<file path="src/rtl/fp16_norm_round_if.sv">
// Handshake and data bundle between the FP16 adder, the normalise/round stage
// and its downstream consumer.
interface fp16_norm_round_if #(
  parameter int EXP_W  = 5,
  parameter int FRAC_W = 10
);
  logic                  in_valid;
  logic                  in_ready;
  logic [EXP_W-1:0]      in_exp;
  logic [FRAC_W+3:0]     in_sig;
  logic                  in_sticky;
  logic                  out_valid;
  logic                  out_ready;
  logic [EXP_W+FRAC_W:0] out_data;
  logic                  out_ovf;
  logic                  out_zero;

  modport master (
    output in_valid, in_exp, in_sig, in_sticky, out_ready,
    input  in_ready, out_valid, out_data, out_ovf, out_zero
  );

  modport slave (
    input  in_valid, in_exp, in_sig, in_sticky, out_ready,
    output in_ready, out_valid, out_data, out_ovf, out_zero
  );
endinterface

</file>
<file path="src/rtl/fp16_norm_round.sv">
// Normalise-and-round stage for the positive FP16 adder: shifts the raw
// significand into normal form, rounds to nearest-even and packs the result.
module fp16_norm_round #(
  parameter int EXP_W   = 5,
  parameter int FRAC_W  = 10,
  parameter int MAX_EXP = 31
) (
  input  logic                clk,
  input  logic                rst_n,
  fp16_norm_round_if.slave    bus
);
  localparam int SIG_W = FRAC_W + 4;
  localparam int E_W   = EXP_W + 1;
  localparam int W_W   = EXP_W + FRAC_W + 1;

  typedef enum logic [1:0] {IDLE, NORM, ROUND, DONE} state_t;

  state_t           state_q, state_d;
  logic [SIG_W-1:0] sig_q, sig_d;
  logic [E_W-1:0]   e_q, e_d;
  logic             sticky_q, sticky_d;
  logic             ovf_pend_q, ovf_pend_d;
  logic [W_W-1:0]   out_data_q, out_data_d;
  logic             out_ovf_q, out_ovf_d;
  logic             out_zero_q, out_zero_d;

  logic             round_up;
  logic [SIG_W-1:0] sig_rnd;
  logic [E_W-1:0]   e_rnd;
  logic [EXP_W-1:0] exp_field;
  logic [W_W-1:0]   res;

  always_ff @(posedge clk or negedge rst_n) begin
    if (!rst_n) begin
      state_q    <= IDLE;
      sig_q      <= '0;
      e_q        <= '0;
      sticky_q   <= 1'b0;
      ovf_pend_q <= 1'b0;
      out_data_q <= '0;
      out_ovf_q  <= 1'b0;
      out_zero_q <= 1'b0;
    end else begin
      state_q    <= state_d;
      sig_q      <= sig_d;
      e_q        <= e_d;
      sticky_q   <= sticky_d;
      ovf_pend_q <= ovf_pend_d;
      out_data_q <= out_data_d;
      out_ovf_q  <= out_ovf_d;
      out_zero_q <= out_zero_d;
    end
  end

  always_comb begin
    state_d    = state_q;
    sig_d      = sig_q;
    e_d        = e_q;
    sticky_d   = sticky_q;
    ovf_pend_d = ovf_pend_q;
    out_data_d = out_data_q;
    out_ovf_d  = out_ovf_q;
    out_zero_d = out_zero_q;
    round_up   = 1'b0;
    sig_rnd    = sig_q;
    e_rnd      = e_q;
    exp_field  = '0;
    res        = '0;

    case (state_q)
      IDLE: begin
        if (bus.in_valid) begin
          sig_d      = bus.in_sig;
          sticky_d   = bus.in_sticky;
          // A zero exponent field shares the scale of exponent 1 (subnormal range).
          e_d        = (bus.in_exp == '0) ? E_W'(1) : {1'b0, bus.in_exp};
          ovf_pend_d = (bus.in_exp == EXP_W'(MAX_EXP));
          state_d    = NORM;
        end
      end

      NORM: begin
        if (sig_q[SIG_W-1]) begin
          sig_d    = sig_q >> 1;
          sticky_d = sticky_q | sig_q[0];
          e_d      = e_q + 1'b1;
          state_d  = ROUND;
        end else if (sig_q[SIG_W-2] || (e_q == E_W'(1)) || (sig_q == '0)) begin
          state_d = ROUND;
        end else begin
          sig_d = sig_q << 1;
          e_d   = e_q - 1'b1;
        end
      end

      ROUND: begin
        round_up = sig_q[1] & (sig_q[0] | sticky_q | sig_q[2]);
        sig_rnd  = sig_q + (round_up ? SIG_W'(4) : SIG_W'(0));
        if (sig_rnd[SIG_W-1]) begin
          sig_rnd = sig_rnd >> 1;
          e_rnd   = e_q + 1'b1;
        end
        // Hidden bit decides normal vs subnormal, including a subnormal rounded up.
        exp_field = sig_rnd[SIG_W-2] ? e_rnd[EXP_W-1:0] : '0;
        if ((e_rnd >= E_W'(MAX_EXP)) || ovf_pend_q) begin
          res       = {1'b0, {EXP_W{1'b1}}, {FRAC_W{1'b0}}};
          out_ovf_d = 1'b1;
        end else begin
          res       = {1'b0, exp_field, sig_rnd[SIG_W-3:2]};
          out_ovf_d = 1'b0;
        end
        sig_d      = sig_rnd;
        e_d        = e_rnd;
        out_data_d = res;
        out_zero_d = (res == '0);
        state_d    = DONE;
      end

      DONE: begin
        if (bus.out_ready) state_d = IDLE;
      end

      default: state_d = IDLE;
    endcase
  end

  assign bus.in_ready  = (state_q == IDLE);
  assign bus.out_valid = (state_q == DONE);
  assign bus.out_data  = out_data_q;
  assign bus.out_ovf   = out_ovf_q;
  assign bus.out_zero  = out_zero_q;
endmodule

</file>
<file path="src/flat_wrapper.sv">
// flat-port wrapper written by rule: the top's interface ports become plain ports
module fp16_norm_round_flat 
#(
  parameter int EXP_W   = 5,
  parameter int FRAC_W  = 10,
  parameter int MAX_EXP = 31
)
  (clk, rst_n, bus_in_valid, bus_in_exp, bus_in_sig, bus_in_sticky, bus_out_ready, bus_in_ready, bus_out_valid, bus_out_data, bus_out_ovf, bus_out_zero);
  fp16_norm_round_if #(.EXP_W(EXP_W), .FRAC_W(FRAC_W)) bus_i ();
  input  logic clk;
  input  logic rst_n;
  input wire logic [$bits(bus_i.in_valid)-1:0] bus_in_valid;
  input wire logic [$bits(bus_i.in_exp)-1:0] bus_in_exp;
  input wire logic [$bits(bus_i.in_sig)-1:0] bus_in_sig;
  input wire logic [$bits(bus_i.in_sticky)-1:0] bus_in_sticky;
  input wire logic [$bits(bus_i.out_ready)-1:0] bus_out_ready;
  output wire logic [$bits(bus_i.in_ready)-1:0] bus_in_ready;
  output wire logic [$bits(bus_i.out_valid)-1:0] bus_out_valid;
  output wire logic [$bits(bus_i.out_data)-1:0] bus_out_data;
  output wire logic [$bits(bus_i.out_ovf)-1:0] bus_out_ovf;
  output wire logic [$bits(bus_i.out_zero)-1:0] bus_out_zero;
  assign bus_i.in_valid = bus_in_valid;
  assign bus_i.in_exp = bus_in_exp;
  assign bus_i.in_sig = bus_in_sig;
  assign bus_i.in_sticky = bus_in_sticky;
  assign bus_i.out_ready = bus_out_ready;
  assign bus_in_ready = bus_i.in_ready;
  assign bus_out_valid = bus_i.out_valid;
  assign bus_out_data = bus_i.out_data;
  assign bus_out_ovf = bus_i.out_ovf;
  assign bus_out_zero = bus_i.out_zero;
  fp16_norm_round #(.EXP_W(EXP_W), .FRAC_W(FRAC_W), .MAX_EXP(MAX_EXP)) u_core (.clk(clk), .rst_n(rst_n), .bus(bus_i));
endmodule
</file>
<file path="config.mk">
export PLATFORM = ihp-sg13g2
export DESIGN_NAME = fp16_norm_round_flat
export DESIGN_NICKNAME = d
export VERILOG_FILES = /design/src/rtl/fp16_norm_round_if.sv /design/src/rtl/fp16_norm_round.sv /design/src/flat_wrapper.sv
export SDC_FILE = /design/constraint.sdc
export NUM_CORES = 1
export LEC_CHECK = 0
export BUFFER_PORTS_ARGS = -buffer_cell sg13g2_buf_1
export CAP_MARGIN = 30
export CORE_MARGIN = 20
export CORE_UTILIZATION = 48
export CTS_BUF_LIST = sg13g2_buf_4 sg13g2_buf_8
export DETAILED_ROUTE_END_ITERATION = 12
export GPL_TIMING_DRIVEN = 0
export PLACE_DENSITY = 0.75
export SYNTH_ARGS = -nofsm -noshare
export SYNTH_HDL_FRONTEND = slang
export SYNTH_SLANG_ARGS = --single-unit
</file>
<file path="constraint.sdc">
create_clock -name clk -period 2.08 [get_ports clk]
set_input_delay 0.312 -clock clk [delete_from_list [all_inputs] [get_ports clk]]
set_output_delay 0.312 -clock clk [all_outputs]
set_load 0.1 [all_outputs]
</file>
* Word level (Yosys, flattened, before mapping)
Index checks and enable logic that the tools add are counted.
** Operators by class
- Magnitude comparators :: 1
- Multiply operators :: 0
- Divide/modulo/power cells :: 0
- Bitwise operators :: 3
- Add/sub/neg operators :: 3
- Reduce and logical (&&, ||, !) cells :: 14
- Eq/ne operators :: 10
- Muxes and demuxes :: 26
- Shifts and indexed selects :: 0
** Operators with widths (count)
- $mux W14 :: 4
- $pmux W14 S3 :: 1
- $mux W6 :: 5
- $pmux W6 S3 :: 1
- $logic_not A16 Y1 :: 1
- $mux W16 :: 1
- $mux W15 :: 1
- $add A14 B14 Y14 :: 1
- $logic_not A14 Y1 :: 1
- $mux W13 :: 1
- $mux W5 :: 2
- $reduce_and A3 Y1 :: 3
- $mux W2 :: 4
- $pmux W2 S4 :: 1
- $add A6 B1 Y6 const B :: 1
- $eq A6 B1 Y1 const B :: 1
- $ge A6 B5 Y1 const B :: 1
- $sub A6 B1 Y6 const B :: 1
- $eq A5 B5 Y1 const B :: 1
- $logic_not A5 Y1 :: 1
- $eq A2 B2 Y1 const B :: 2
- $ne A2 B2 Y1 const B :: 2
- $reduce_and A2 Y1 :: 2
- $logic_or A1 B1 Y1 :: 3
- 12 further kinds :: 15
** Storage, ports and cells
- Memories kept :: 0
- Register bits :: 42
- Output and inout port bits :: 20
- Bits in writable memories :: 0
- Word-level logic and storage cells :: 66
- Bits in latches :: 0
- ROM bits :: 0

* Longest topological paths before layout
- Depth after elaboration :: 12
- Gate-level depth with buffers :: 11
- Mapped depth without buffers :: 7

* Worst setup path before layout
Ideal clock, no wire load.
- Path kind :: reg-to-reg
- Start :: register u_core.state_q[1]
- End :: register u_core.sig_q[10]
- Stages on the path, launching flop included :: 9
- Arrival time :: 1.524 ns
- Setup slack :: 0.437 ns
- Required time :: 1.961 ns
- Setup time :: 0.119 ns
- Cells stage by stage :: dfrbpq_1 > buf_1 > inv_1 > nor2_1 > o21ai_1 > nor2b_1 > o21ai_1 > a21oi_1 > a21o_1
** Between the ends
- Cells in the longest elaborated chain, start to end :: 3
** Ends and longest elaborated chain
- start: declaration :: line fp16_norm_round.sv:18 : state_t state_q, state_d;
- start signal: assignment :: line fp16_norm_round.sv:44 : state_q <= state_d;
- $eq A2 B1 Y1 (tied with other cells) :: line fp16_norm_round.sv:70 : case (state_q)
- $ne A3 B2 Y1 (no source line) (tied with other cells)
- $reduce_and A3 Y1 (no source line)
- end signal: assignment :: line fp16_norm_round.sv:45 : sig_q <= sig_d;
- end: declaration :: line fp16_norm_round.sv:19 : logic [SIG_W-1:0] sig_q, sig_d;
Several ways; a longest one is shown, not always the timed one.
A chain may end at the register's enable or synchronous reset.

* Final worst setup path
- Start :: register u_core.sig_q[4]
- End :: register u_core.out_data_q[0], in the netlist u_core.bus.out_data[0]
** Between the ends
- Cells in the longest elaborated chain, start to end :: 7
** Ends and longest elaborated chain
- $add A14 B14 Y14 * :: line fp16_norm_round.sv:98 : sig_rnd = sig_q + (round_up ? SIG_W'(4) : SIG_W'(0));
- $mux W6 :: line fp16_norm_round.sv:99 : if (sig_rnd[SIG_W-1]) begin
- $mux W6 :: line fp16_norm_round.sv:70
- $ge A6 B5 Y1 :: line fp16_norm_round.sv:105 : if ((e_rnd >= E_W'(MAX_EXP)) || ovf_pend_q) begin
- $logic_or A1 B1 Y1 :: line fp16_norm_round.sv:105
- $mux W15 * :: line fp16_norm_round.sv:105
- $mux W16 * :: line fp16_norm_round.sv:70
- end signal: assignment :: line fp16_norm_round.sv:49 : out_data_q <= out_data_d;
- end: declaration :: line fp16_norm_round.sv:23 : logic [W_W-1:0] out_data_q, out_data_d;
Every way passes the cells marked *; elsewhere a longest branch is shown, timed or not. The select of a mux whose other input is x is not followed.

==> impl_metrics.ini <==
[final_layout]
nets = 542
area_growth_pct = 15.2
instances_no_fill = 523
antenna_cells = 0
nFillCells = 671
final_area_um2 = 6570
layout-drive-gt1-share = 0.0784

[sta]
clock_skew_ps = 8.93
worst_pin_slew_ps = 428
setup_viol = 0
min_period_ps = 2000
hold_violations = 0
drv_fanout = 0
relSlewSlack = 0.829
fmax_mhz = 499
drv_slew = 0
fin_crit_sh = 0.964

[clock_network]
cts-root-buf = buf_4
postCtsHoldBufs = 0
cts_buffer_depth = 2
clock-sinks = 41
clock_latency_ps = 230
h-tree-depth = 3
clkTransAtPathRegs_ps = 50
cts_tree = built
cts_buffers = 9

[floorplanning]
tap_cells = 0
die_area_um2 = 22200
die_x_um = 149
chipHeight_um = 149
fp.coreArea_um2 = 11500
start_util = 0.496
rows = 28
io_pins = 44

[drt]
dr.pass1.iters = 5
vias = 3546
wl_metal2_mm = 7.02
drt_first_iter_violations = 318
metal4_length_mm = 1.43
drc = 0
top_layer_used = Metal5
ant_nets = 0
metal3_length_mm = 6.54
wirelength_mm = 15.0
drt-wirelength-per-cell_um = 28.7
vias_per_cell = 6.78

[logic_synthesis]
ys_seq_area_frac = 0.352
synth_common_cells = o21ai_1 (59), dfrbpq_1 (41), nand2_1 (40), nor2_1 (35), buf_1 (26)
synthTopCellsByArea = dfrbpq_1 (35%), o21ai_1 (9.4%), nand2_1 (5.1%)
synth-simple-area-share = 0.251
synth.net_count = 442
ys_seq_elements = 41
synth_ff_type = dfrbpq_1
yosysTopAreaCell = dfrbpq_1
netlist_area_um2 = 5700
synth_compound_area_frac = 0.225
synth_xor_area_frac = 0.0357
synth.avg_cell_area_um2 = 13.6
netlist.area_leader.share = 0.352
synthMuxAreaShare = 0.0478
synthCells = 418
yosysMostFrequentCell = o21ai_1
synth_comb_area_leader = simple AND/OR/NAND/NOR gates
synth_cell_types = 32
ys_warn_count = 1

[run]
cap_violations = 0

[global_routing]
grt_pass1_vias = 3498
grt_max_degree = 9
antenna_found_initial = 0
globalRouteTotalUtil = 0.0922
grt_pass1_wl_mm = 23.0
grt_overflow = 0

[placed_design]
post-place-cells = 496
io_buffers = 42
gp_congestion = 0.494
placed_cell_area_um2 = 6270
hpwl_mm = 11.6

[hold_path]
min-delay-path-class = primary input to register
hold_depth = 3

[critical_path]
critPathCaptureType = register
worstRegToRegCells = 13
cp_cell_sequence = buf_8 > buf_1 > nand4_1 > nor3_2 > xnor2_1 > buf_4 > buf_4 > and4_1 > o21ai_1 > buf_4 > buf_8 > buf_2 > o21ai_1
cp.arrival_ps = 2090
cp_num_cells = 13
start_kind = register
crit_fanout = 8
cpLargestDelayFamily = buffers and inverters
critPathKind = register to register
cpPeakStageDelay_ps = 230
slowest_stage = nand4_1
worst_path_most_repeated_cell = buf_4
required_ps = 2160
cp_num_buf_inv = 7

[pwr]
vdd_drop_max_v = 0.00713
p_leak_nw = 334
power.density_nw_per_um2 = 790

[outcome]
status = complete, no violations
[power by group]
part	internal, mW	switching [mW]
registers	1.57	0.0956
clock network	0.169	0.201
logic	1.07	2.09
total	2.81	2.38
[logic make-up (layout without fill, tap and decap cells)]
| kind of cell | Yosys count | count (layout) |
|---|---|---|
| simple gates | 162 | 162 |
| flops | 41 | 41 |
| mux | 15 | 15 |
| other cells | 1 | 1 |
| compound gates | 125 | 125 |
| xor+xnor | 14 | 14 |
| buf+inv | 60 | 165 |
[final cells by class]
cell class	count	area (um^2)	area share
Clock inverter	7	38.1	0.00580
Tie cell	1	7.26	0.00111
Buffer	43	408	0.0622
Multi-Input combinational cell	316	3210	0.488
Inverter	17	92.5	0.0141
Sequential cell	41	2010	0.306
Timing Repair Buffer	89	675	0.103
Clock buffer	9	131	0.0199
[worst paths after layout]
kind                                   startpoint                     end  slack (ps)
max reg2reg                       u_core.sig_q[4]  u_core.bus.out_data[0]          80
max in group asynchronous                   rst_n  u_core.bus.out_data[0]        1020
min reg2reg                u_core.bus.out_data[9]  u_core.bus.out_data[9]         290
min                                bus_in_sig[13]        u_core.sig_q[13]         260
min in group asynchronous                   rst_n           u_core.e_q[5]         530
max                               u_core.sig_q[4]  u_core.bus.out_data[0]          80
[what timing repair did]
action | 4_1_cts | 5_1_grt
pin swaps | 2 | 5
resized for setup | 2 | 11
setup endpoints to repair | 16 | 26
setup buffers | 8 | 3
[layout by cell type (no fill, tap or decap), drive strengths merged]
cell type	instances
buf	141
o21ai	59
a21o	8
nor4	6
a21oi	27
xnor2	12
mux2	15
inv	24
or3	3
nand2	40
xor2	2
and4	5
nor3	18
nand2b	8
a22oi	17
nand3b	1
or2	7
and2	12
and3	4
nand4	5
dfrbpq	41
nor2b	6
a221oi	14
nand3	12
tielo	1
nor2	35
[flip-flops by register name (all words and copies together), names as in the netlist]
signal	count
u_core.sig_q	14
u_core.e_q	6
u_core.sticky_q	1
u_core.state_q	2
u_core.bus.out_ovf	1
u_core.bus.out_zero	1
u_core.bus.out_data	15
u_core.ovf_pend_q	1
[stage by stage]
step	TNS [ps]	hold WS, ps	setup slack (ps)	total power [mW]	util
after detailed placement	-463	276	-71.6	4.68	0.546
after CTS	0	247	9.94	5.08	0.566
after global routing	-144	254	-38.4	5.47	0.572
after floorplan	0	281	437	3.90	-
after global placement	0	274	341	4.48	0.523
final	0	258	75.2	5.19	0.572
[worst min-delay path, stage by stage]
cell and delay (ps):
buf_1 50, inv_1 30, o21ai_1 60
[per-layer routing]
metal | GRT usage | vias up
Metal4 | 0.0120 | 5
Metal2 | 0.228 | 1624
Metal3 | 0.141 | 217
Metal1 | - | 1700
Metal5 | 0 | -
Note: power is estimated with default switching activity, not from simulation.
